$ cat config.mk
export PLATFORM = asap7
export DESIGN_NAME = saph_float_stepper
export DESIGN_NICKNAME = d
export VERILOG_FILES = /design/src/rtl/saph_float_stepper.sv
export SDC_FILE = /design/constraint.sdc
export NUM_CORES = 1
export LEC_CHECK = 0
export BUFFER_PORTS_ARGS = -buffer_cell BUFx2_ASAP7_75t_R
export CORE_MARGIN = 1.2
export CORE_UTILIZATION = 44
export CORNER = BC
export CTS_BUF_LIST = BUFx8_ASAP7_75t_R
export DETAILED_ROUTE_END_ITERATION = 16
export GPL_TIMING_DRIVEN = 0
export PLACE_DENSITY = 0.84
export RECOVER_POWER = 100
export SLEW_MARGIN = 15
export SYNTH_ARGS = -nofsm -noshare
export SYNTH_HDL_FRONTEND = slang
export SYNTH_SLANG_ARGS = --single-unit
export TNS_END_PERCENT = 30
$ cat constraint.sdc
# times in ps, capacitances in fF
create_clock -name clk -period 191 [get_ports clk]
set_input_delay 38.2 -clock clk [delete_from_list [all_inputs] [get_ports clk]]
set_output_delay 38.2 -clock clk [all_outputs]
set_load 0.5 [all_outputs]
$ cat src/rtl/saph_float_stepper.sv
// saph_float_stepper
// Multi-channel floating-point stepper for the rasterizer. Each channel holds
// a running float value. A latch loads the init values. Each count pulse
// queues one step, and a queued step adds (or subtracts) the channel increment
// using one external fixed-latency FP adder per channel. Every channel is
// independent of the others and has at most one add in flight.
//
// Ports:
//   clk       core clock
//   rst       synchronous reset, active-low
//   latch     load init into all channels, discard queued and in-flight steps
//   count     per-channel step request (one step per cycle high)
//   dir       per-channel direction, 0 = add inc, 1 = subtract inc
//   init      initial values, channel c at [c*WIDTH +: WIDTH]
//   inc       increment values, same packing
//   cur       current values, same packing
//   ready     no steps pending or in flight on any channel
//   ovf       sticky per-channel flag: a count pulse was dropped (queue full)
//   add_trig  per-channel adder start
//   add_lhs   adder left operand (current value)
//   add_rhs   adder right operand (increment, sign flipped when dir=1)
//   add_res   adder result, valid LATENCY cycles after add_trig
module saph_float_stepper #(
  parameter int CHANNELS    = 2,
  parameter int WIDTH       = 32,
  parameter int LATENCY     = 3,
  parameter int MAX_PENDING = 3
) (
  input  logic                      clk,
  input  logic                      rst,
  input  logic                      latch,
  input  logic [CHANNELS-1:0]       count,
  input  logic [CHANNELS-1:0]       dir,
  input  logic [CHANNELS*WIDTH-1:0] init,
  input  logic [CHANNELS*WIDTH-1:0] inc,
  output logic [CHANNELS*WIDTH-1:0] cur,
  output logic                      ready,
  output logic [CHANNELS-1:0]       ovf,
  output logic [CHANNELS-1:0]       add_trig,
  output logic [CHANNELS*WIDTH-1:0] add_lhs,
  output logic [CHANNELS*WIDTH-1:0] add_rhs,
  input  logic [CHANNELS*WIDTH-1:0] add_res
);

  localparam int PW = $clog2(MAX_PENDING + 1);

  logic [CHANNELS-1:0] idle;

  for (genvar c = 0; c < CHANNELS; c++) begin : g_ch
    logic [WIDTH-1:0]   cur_q, cur_d;
    logic [PW-1:0]      pend_q, pend_d;
    logic [LATENCY-1:0] infl_q, infl_d;
    logic               ovf_q, ovf_d;
    logic               busy, issue, room, acc;

    always_comb begin
      busy  = |infl_q;
      issue = !busy && (pend_q != '0) && !latch && rst;
      // An issue frees a slot at the same edge, so a full queue still
      // accepts a pulse in the issue cycle.
      room  = (pend_q < PW'(MAX_PENDING)) || issue;
      acc   = count[c] && !latch && room;

      cur_d  = cur_q;
      pend_d = pend_q + PW'(acc) - PW'(issue);
      // Bit k set means an add issued k+1 edges ago; the top bit marks the
      // cycle in which the adder result is valid.
      infl_d = (infl_q << 1) | LATENCY'(issue);
      ovf_d  = ovf_q | (count[c] && !latch && !room);

      if (infl_q[LATENCY-1]) begin
        cur_d = add_res[c*WIDTH +: WIDTH];
      end

      if (latch) begin
        cur_d  = init[c*WIDTH +: WIDTH];
        pend_d = '0;
        infl_d = '0;
        ovf_d  = 1'b0;
      end
    end

    always_ff @(posedge clk) begin
      if (!rst) begin
        cur_q  <= '0;
        pend_q <= '0;
        infl_q <= '0;
        ovf_q  <= 1'b0;
      end else begin
        cur_q  <= cur_d;
        pend_q <= pend_d;
        infl_q <= infl_d;
        ovf_q  <= ovf_d;
      end
    end

    assign cur[c*WIDTH +: WIDTH]     = cur_q;
    assign ovf[c]                    = ovf_q;
    assign add_trig[c]               = issue;
    assign add_lhs[c*WIDTH +: WIDTH] = cur_q;
    assign add_rhs[c*WIDTH +: WIDTH] = {inc[c*WIDTH + WIDTH - 1] ^ (dir[c] & issue),
                                        inc[c*WIDTH +: WIDTH-1]};
    assign idle[c]                   = !busy && (pend_q == '0);
  end

  assign ready = &idle;

endmodule

==> results of run 1 <==
## worst reg2reg max path, stage delays in order, from the launching register on
cell and delay [ps]:
DFFHQNx1 41, BUFx2 24, INVx1 17, BUFx2 27
AND2x2 22, OR3x1 20, OA211x2 27
## per-layer routing
layer  GRT usage  vias up  wire, um  part of all wire
M2         0.240     3161       707              0.32
M3         0.197      640       848              0.39
M5        0.0766        0       253              0.12
M6             0        0         0                 0
M7             0        -         0                 0
M4        0.0675      236       377              0.17
M1             -     2577         -                 -
## how the worst min path moves through the flow
| stage | start | slack, ps | cells past startpoint | end |
|---|---|---|---|---|
| floorplan | g_ch[0].ovf_q$_SDFF_PP0_ | 35 | 1 | g_ch[0].ovf_q$_SDFF_PP0_ |
| global placement | g_ch[0].ovf_q$_SDFF_PP0_ | 37 | 1 | g_ch[0].ovf_q$_SDFF_PP0_ |
| detailed placement | g_ch[1].ovf_q$_SDFF_PP0_ | 37 | 1 | g_ch[1].ovf_q$_SDFF_PP0_ |
| CTS | init[40] | 16 | 2 | g_ch[1].cur_q[8]$_SDFFE_PN0P_ |
| global route | init[14] | 15 | 2 | g_ch[0].cur_q[14]$_SDFFE_PN0P_ |
| finish | init[17] | 17 | 2 | g_ch[0].cur_q[17]$_SDFFE_PN0P_ |
## cell usage in the layout (no fill, tap or decap), drive strengths merged
| cell | instances |
|---|---|
| AND2 | 127 |
| AND3 | 3 |
| AND4 | 6 |
| AND5 | 2 |
| AO21 | 7 |
| AOI21 | 6 |
| BUF | 519 |
| DFFHQN | 76 |
| INV | 79 |
| NAND2 | 7 |
| NAND3 | 2 |
| NOR2 | 5 |
| OA211 | 68 |
| OR2 | 1 |
| OR3 | 65 |
| OR4 | 4 |
| XNOR2 | 2 |
## Yosys cell counts (2+ instances only)
library cell	instances
XNOR2x1	2
AND2x2	127
AND4x1	4
DFFHQNx1	76
AOI21x1	6
INVx4	2
AND5x1	2
BUFx6f	3
INVx1	72
NAND3x1	2
NOR2x1	5
NAND2x1	6
OR4x1	4
OA211x2	68
AND3x4	2
BUFx2	156
AO21x1	7
OR3x1	65
BUFx3	7
AND4x2	2
## cells by family after synthesis
group,after synthesis
and+or+nand+nor,222
DFF,76
xor gates and xnor gates,2
buffers and inverters,242
AOI/OAI and AO/OA,81
## state kept, by name (all words and copies together), names as in the netlist
name / count
g_ch.cur_q: 64
g_ch.infl_q: 6
g_ch.ovf_q: 2
g_ch.pend_q: 4
## cell type report
| type | count | area (um2) |
|---|---|---|
| Buffer | 165 | 12.1 |
| Timing Repair Buffer | 345 | 25.3 |
| Tap cell | 90 | 2.62 |
| Clock inverter | 4 | 0.233 |
| Fill cell | 878 | 53.1 |
| Clock buffer | 9 | 1.57 |
| Inverter | 75 | 3.28 |
| Multi-Input combinational cell | 305 | 29.7 |
| Sequential cell | 76 | 22.2 |
## what timing repair did
| item | in CTS | in global routing |
|---|---|---|
| setup buffers | 9 | 4 |
| setup endpoints to repair | 5 | 5 |
| hold buffers | 0 | 0 |
| pin swaps | 4 | 1 |
| resized for setup | 9 | 0 |
## power breakdown
group          switching, mW  total [mW]  internal, mW
combinational          0.153       0.437         0.285
sequential            0.0108       0.649         0.638
clock                  0.212       0.431         0.219
total                  0.375        1.52          1.14
## stage by stage
stage	worst slack, ps	instance area, um2	setup TNS [ps]	hold WS [ps]
after floorplan	26.4	67.8	0	35.3
after global placement	7.19	94.6	0	36.5
after detailed placement	6.88	94.6	0	36.6
after CTS	-24.8	97.4	-82.0	16.2
after global routing	-27.3	97.1	-90.5	15.2
final	-23.1	97.1	-71.9	16.9
==> impl_metrics.tcl, run 1 <==
set metrics [dict create \
    slew_violations 0 \
    final_util 0.646 \
    seq_area_frac_synth 0.327 \
    yosysWarnings 1 \
    ys_types 25 \
    chipWidth_um 14.8 \
    antennaDiodeCount 0 \
    cts_buffers 9 \
    peakVddDrop_v 0.00480 \
    synth_area_leaders "DFFHQNx1 (33%), BUFx2 (17%), AND2x2 (16%)" \
    worstReg2RegStart "g_ch[0].infl_q[2]$_SDFF_PP0_" \
    cap_violations 0 \
    wl_mm 2.19 \
    fin_nets 1176 \
    cts_tree "done" \
    antenna_left 0 \
    cts_num_sinks 76 \
    synth-xor-area-share 0.00516 \
    critPathCapture "add_rhs[63]" \
    placed_cells 1045 \
    r2r_end "g_ch[0].cur_q[23]$_SDFFE_PN0P_" \
    cp.required_ps 153 \
    clk_latency_ps 40 \
    synthesis.nets 822 \
    synth-main-ff-cell "DFFHQNx1" \
    initial_core_util 0.451 \
    worstSetupStartpointType "register" \
    root_buffer "BUFx8" \
    row_count 45 \
    crit_buf_inv 1 \
    area_growth_pct 43.3 \
    drtIter0Drc 131 \
    end_kind "output pin" \
    clk_pin_slew_ps 13 \
    cellLeakagePower_nw 65.7 \
    die_h_um 14.8 \
    post-dp-hpwl_mm 1.80 \
    violations "setup timing" \
    timing.fmax_ghz 4.67 \
    worstSetupPathType "reg -> out" \
    grt_max_degree 12 \
    path_cells "AND3x4 -> AND4x2 -> NAND2x1 -> XNOR2x1 -> BUFx3" \
    crit_path_max_incr_delay_ps 47 \
    grt_overflow 0 \
    drc 0 \
    yosys.area.top_type_share 0.327 \
    cp.depth 5 \
    synth_comb_area_leader "simple AND/OR/NAND/NOR gates" \
    firstDrtPassIters 4 \
    synth_adder_area_share 0 \
    status "complete, but fails checks" \
    finalSetupViolCount 5 \
    min_path_type "in -> reg" \
    rr_worst_depth 6 \
    core-area_um2 150 \
    finalHoldViolations 0 \
    crit_fanout 3 \
    synth_area_um2 67.8 \
    clock_path_buffers 2 \
    synth_compound_area_frac 0.136 \
    first_global_vias 6326 \
    yosysTopAreaCell "DFFHQNx1" \
    numPortBuffers 332 \
    layout-drive-gt1-share 0.745 \
    rsz0062_at_grt "true" \
    arrival_ps 176 \
    cts.htree.levels 3 \
    fin_crit_ps 214 \
    tightest_slew_ps 44.7 \
    cp_top_family "simple AND/OR/NAND/NOR gates" \
    synth_seq_cells 76 \
    wl_per_cell_um 2.04 \
    dieArea_um2 219 \
    routabilityCongestion 0.554 \
    synthArstFlopShare 0 \
    timing.final.ws_setup_ps -23.1 \
    via_per_inst 6.19 \
    r2r_slack_ps 12 \
    startpoint "g_ch[1].infl_q[1]$_SDFF_PP0_" \
    min_period_over_period 1.12 \
    syn_avg_cell_area_um2 0.109 \
    fin_skew_ps 1.92 \
    p_total_mw 1.52 \
    crit_slowest_cell "DFFHQNx1" \
    synthSimpleGateAreaFrac 0.296 \
    grt_util_all_layers 0.117 \
    relSlewSlack 0.860 \
    powerDensity_nw_per_um2 15600 \
    synth_cells 623 \
    finalNonFillerCells 1069 \
    grt_pass1_wl_mm 3.17 \
    io-pin-count 396 \
    dr_total_vias 6614 \
]
No activity file was read; power rests on OpenSTA's default activity.
==> run 2: changes to the inputs <==
--- a/config.mk
+++ b/config.mk
@@ -7,12 +7,12 @@
 export LEC_CHECK = 0
 export BUFFER_PORTS_ARGS = -buffer_cell BUFx2_ASAP7_75t_R
 export CORE_MARGIN = 1.2
-export CORE_UTILIZATION = 44
+export CORE_UTILIZATION = 40
 export CORNER = BC
 export CTS_BUF_LIST = BUFx8_ASAP7_75t_R
 export DETAILED_ROUTE_END_ITERATION = 16
 export GPL_TIMING_DRIVEN = 0
-export PLACE_DENSITY = 0.84
+export PLACE_DENSITY = 0.78
 export RECOVER_POWER = 100
 export SLEW_MARGIN = 15
 export SYNTH_ARGS = -nofsm -noshare
==> impl_metrics.tcl, run 2 (synthesis gave the netlist of run 1 again) <==
set metrics [dict create \
    cellLeakagePower_nw 66.8 \
    grt_pass1_wl_mm 3.23 \
    cts_num_sinks 76 \
    worstSetupPathType "reg -> out" \
    cts_tree "done" \
    fin_nets 1177 \
    powerDensity_nw_per_um2 16200 \
    mostFrequentLayoutCells "BUFx2 (484), AND2x2 (127), INVx1 (73), DFFHQNx1 (72), OA211x2 (68)" \
    grt_max_degree 13 \
    clk_latency_ps 40 \
    cts_hold_buf 0 \
    antennaDiodeCount 0 \
    row_count 47 \
    place_area_um2 94.7 \
    drc 0 \
    min_path_type "in -> reg" \
    final_common_cell "BUFx2" \
    peakVddDrop_v 0.00443 \
    end_kind "output pin" \
    antenna_left 0 \
    crit_fanout 3 \
    timing.final.ws_setup_ps -21.6 \
    post-dp-hpwl_mm 1.77 \
    finalSetupViolCount 5 \
    largest_reg_flops 64 \
    stdcell_area_um2 98.0 \
    relSlewSlack 0.855 \
    wl_mm 2.15 \
    timing.fmax_ghz 4.70 \
    core-area_um2 164 \
    fillers 938 \
    worstSetupStartpointType "register" \
    via_per_inst 6.20 \
    io-pin-count 396 \
    violations "setup timing" \
    initial_core_util 0.412 \
    routabilityCongestion 0.551 \
    cts.htree.levels 3 \
    fin_skew_ps 2.21 \
    finalHoldViolations 0 \
    rsz0062_at_grt "true" \
    layout-drive-gt1-share 0.747 \
    die_h_um 15.4 \
    fin_crit_ps 213 \
    placed_cells 1049 \
    tightest_slew_ps 46.4 \
    top_regs "g_ch.cur_q x64, g_ch.infl_q x6, g_ch.pend_q x4" \
    p_total_mw 1.58 \
    grt_util_all_layers 0.106 \
    root_buffer "BUFx8" \
    chipWidth_um 15.4 \
    grt_overflow 0 \
    status "complete, but fails checks" \
    area_growth_pct 44.6 \
    top_register "g_ch.cur_q" \
    cap_violations 0 \
    finalNonFillerCells 1077 \
    first_global_vias 6336 \
    numPortBuffers 332 \
    drtIter0Drc 92 \
    firstDrtPassIters 4 \
    clk_pin_slew_ps 13 \
    dieArea_um2 238 \
    cp.required_ps 153 \
    dr_total_vias 6682 \
    clock_path_buffers 2 \
    arrival_ps 174 \
    wl_per_cell_um 2.00 \
    dpl_worst_slack_ps 6.07 \
    cts_buffers 9 \
    tns_ps -62.0 \
    slew_violations 0 \
    min_period_over_period 1.11 \
]
-- run 2: changes by cell type in the layout (fill, tap and decap cells not counted), sizes merged --
cell,previous run,this run
BUF,519,522
INV,79,80
-- run 2: repair_timing --
action | in CTS | in global routing
pin swaps | 4 | 3
endpoints found under the setup margin | 5 | 5
resized for setup | 6 | 2
setup buffers | 9 | 5
-- run 2: metrics by stage --
step | util | hold WS (ps)
2_1_floorplan | - | 35.3
3_3_place_gp | 0.576 | 36.3
3_5_place_dp | 0.576 | 36.7
4_1_cts | 0.595 | 15.6
5_1_grt | 0.596 | 14.9
6_report | 0.596 | 16.6
-- run 2: layer usage --
metal,vias to the layer above,global-route usage,routed length (um)
M7,-,0,0
M6,0,0,0
M5,0,0.0752,251
M4,227,0.0537,279
M3,615,0.175,840
M2,3258,0.222,783
M1,2582,-,-
-- run 2: report_power, final --
part	switching (mW)	internal (mW)	total, mW
logic	0.152	0.285	0.437
registers	0.0106	0.638	0.648
clock network	0.227	0.270	0.497
total	0.390	1.19	1.58
-- run 2: layout make-up --
| type | instances | area (um2) | share of cell area |
|---|---|---|---|
| Buffer | 165 | 12.3 | 0.125 |
| Clock buffer | 11 | 1.92 | 0.0196 |
| Clock inverter | 5 | 0.321 | 0.00327 |
| Inverter | 75 | 3.38 | 0.0345 |
| Multi-Input combinational cell | 305 | 29.7 | 0.303 |
| Sequential cell | 76 | 22.2 | 0.227 |
| Tap cell | 94 | 2.74 | 0.0280 |
| Timing Repair Buffer | 346 | 25.5 | 0.260 |
-- run 2: worst paths after layout --
| path | from | endpoint | slack (ps) | depth (start not counted) |
|---|---|---|---|---|
| setup / recovery | g_ch[1].infl_q[0]$_SDFF_PP0_ | add_rhs[63] | -22 | 5 |
| hold / removal | init[37] | g_ch[1].cur_q[5]$_SDFFE_PN0P_ | 17 | 2 |
| setup reg to reg | g_ch[1].infl_q[2]$_SDFF_PP0_ | g_ch[1].cur_q[30]$_SDFFE_PN0P_ | 27 | 5 |
| hold reg to reg | g_ch[1].ovf_q$_SDFF_PP0_ | g_ch[1].ovf_q$_SDFF_PP0_ | 37 | 1 |
-- run 2: worst max-delay path: stages, from the launching register on --
cell      delay, ps
DFFHQNx1         46
AND3x4           23
AND4x2           27
NAND2x1           9
XNOR2x1          15
BUFx3            13
==> run 3: changes to the inputs <==
--- a/config.mk
+++ b/config.mk
@@ -6,7 +6,7 @@
 export NUM_CORES = 1
 export LEC_CHECK = 0
 export BUFFER_PORTS_ARGS = -buffer_cell BUFx2_ASAP7_75t_R
-export CORE_MARGIN = 1.2
+export CORE_MARGIN = 0.5
 export CORE_UTILIZATION = 40
 export CORNER = BC
 export CTS_BUF_LIST = BUFx8_ASAP7_75t_R
==> impl_metrics.tcl, run 3 (synthesis gave the netlist of run 1 again) <==
set metrics [dict create \
    status "complete, but fails checks" \
    violations "setup timing" \
    routabilityCongestion 0.569 \
    fin_nets 1176 \
    arrival_ps 175 \
    timing.fmax_ghz 4.69 \
    cts.htree.levels 3 \
    drc 0 \
    die_h_um 14.0 \
    grt_util_all_layers 0.111 \
    busiest_layer "M2" \
    cts_tree "done" \
    drtIter0Drc 104 \
    globalRoutem4Util 0.0395 \
    cap_violations 0 \
    path_cells "AND3x4 -> AND4x2 -> NAND2x1 -> XNOR2x1 -> BUFx3" \
    largest_reg_flops 64 \
    powerDensity_nw_per_um2 16300 \
    finalHoldViolations 0 \
    min_path_type "in -> reg" \
    worstReg2RegStart "g_ch[1].infl_q[2]$_SDFF_PP0_" \
    fin_skew_ps 2.60 \
    grt_pass1_wl_mm 2.79 \
    clk_latency_ps 41 \
    firstDrtPassIters 4 \
    tightest_slew_ps 46.3 \
    slew_violations 0 \
    chipWidth_um 14.0 \
    cts_buffers 9 \
    holdWs_ps 15.8 \
    cp.required_ps 153 \
    first_global_vias 6147 \
    wl_mm 1.86 \
    cts_hold_buf 0 \
    numPortBuffers 332 \
    rsz0062_at_grt "true" \
    fillers 971 \
    antennaDiodeCount 0 \
    dr_total_vias 6544 \
    wl_per_cell_um 1.73 \
    clock_path_buffers 2 \
    mostFrequentLayoutCells "BUFx2 (495), AND2x2 (127), INVx1 (76), DFFHQNx1 (72), OA211x2 (68)" \
    layout-drive-gt1-share 0.744 \
    worstSetupPathType "reg -> out" \
    core-area_um2 168 \
    crit_buf_inv 1 \
    end_kind "output pin" \
    grtUsagem3 0.186 \
    grtUsagem2 0.254 \
    grt_overflow 0 \
    post-dp-hpwl_mm 1.48 \
    peakVddDrop_v 0.00547 \
    startpoint "g_ch[0].infl_q[1]$_SDFF_PP0_" \
    top_register "g_ch.cur_q" \
    final_common_cell "BUFx2" \
    worstSetupStartpointType "register" \
    cp_top_family "simple AND/OR/NAND/NOR gates" \
    clk_pin_slew_ps 13 \
    min_from "init[30]" \
    cts_num_sinks 76 \
    finalSetupViolCount 5 \
    fin_crit_ps 213 \
    min_period_over_period 1.12 \
    timing.final.ws_setup_ps -22.0 \
    dieArea_um2 196 \
    initial_core_util 0.403 \
    top_regs "g_ch.cur_q x64, g_ch.infl_q x6, g_ch.pend_q x4" \
    crit_slowest_cell "DFFHQNx1" \
    via_per_inst 6.07 \
    io-pin-count 396 \
    relSlewSlack 0.855 \
    row_count 48 \
    p_total_mw 1.60 \
    crit_path_max_incr_delay_ps 45 \
    cellLeakagePower_nw 66.2 \
    area_growth_pct 44.4 \
    antenna_left 0 \
    root_buffer "BUFx8" \
    crit_fanout 3 \
    grt_max_degree 13 \
]
==> run 3: cell types whose count changed in the layout (fill, tap and decap cells not counted), sizes merged <==
| cell | delta |
|---|---|
| INV | -1 |
==> run 3: where the power goes <==
part,internal [mW],switching (mW)
logic,0.284,0.150
clock network,0.292,0.225
registers,0.638,0.0104
total,1.21,0.385
==> run 3: stage by stage <==
stage | setup slack (ps) | area, um2 | TNS (ps) | std cells | util
2_1_floorplan | 26.4 | 67.8 | 0 | 623 | -
3_3_place_gp | 5.53 | 94.8 | 0 | 1051 | 0.564
3_5_place_dp | 4.63 | 94.8 | 0 | 1051 | 0.564
4_1_cts | -25.0 | 98.2 | -82.7 | 1078 | 0.585
5_1_grt | -27.5 | 97.8 | -85.2 | 1078 | 0.583
6_report | -22.0 | 97.8 | -58.4 | 1078 | 0.583
==> run 3: routing by layer <==
metal	wire, um	part of all wire
M2	686	0.37
M3	732	0.39
M4	245	0.13
M5	198	0.11
M6	0	0
M7	0	0
==> run 3: path summary, 6_finish.rpt <==
kind | depth (start not counted) | slack (ps) | endpoint
hold reg to reg | 1 | 37 | g_ch[1].ovf_q$_SDFF_PP0_
hold / removal | 2 | 16 | g_ch[0].cur_q[30]$_SDFFE_PN0P_
setup reg to reg | 6 | 8 | g_ch[1].cur_q[25]$_SDFFE_PN0P_
setup / recovery | 5 | -22 | add_rhs[31]
==> run 3: area by class of cell <==
| cell class | count | area, um2 | area share |
|---|---|---|---|
| sequential | 76 | 22.2 | 0.227 |
| multi-input combinational | 305 | 29.7 | 0.304 |
| inverter | 75 | 3.28 | 0.0335 |
| clock buffer | 12 | 2.10 | 0.0215 |
| timing repair buffer | 345 | 25.3 | 0.259 |
| buffer | 165 | 12.1 | 0.124 |
| clock inverter | 4 | 0.277 | 0.00283 |
| tap | 96 | 2.80 | 0.0286 |
==> run 3: what timing repair did <==
action / CTS / global route
setup buffers: 11 / 2
gates resized for setup: 8 / 1
pin swaps: 5 / 2
setup endpoints to repair: 5 / 5
==> run 3: worst reg2reg max path, stage by stage, from the launching register on <==
cell	delay (ps)
DFFHQNx1	42
BUFx2	25
INVx1	18
BUFx2	26
AND2x2	22
OR3x1	20
OA211x2	27
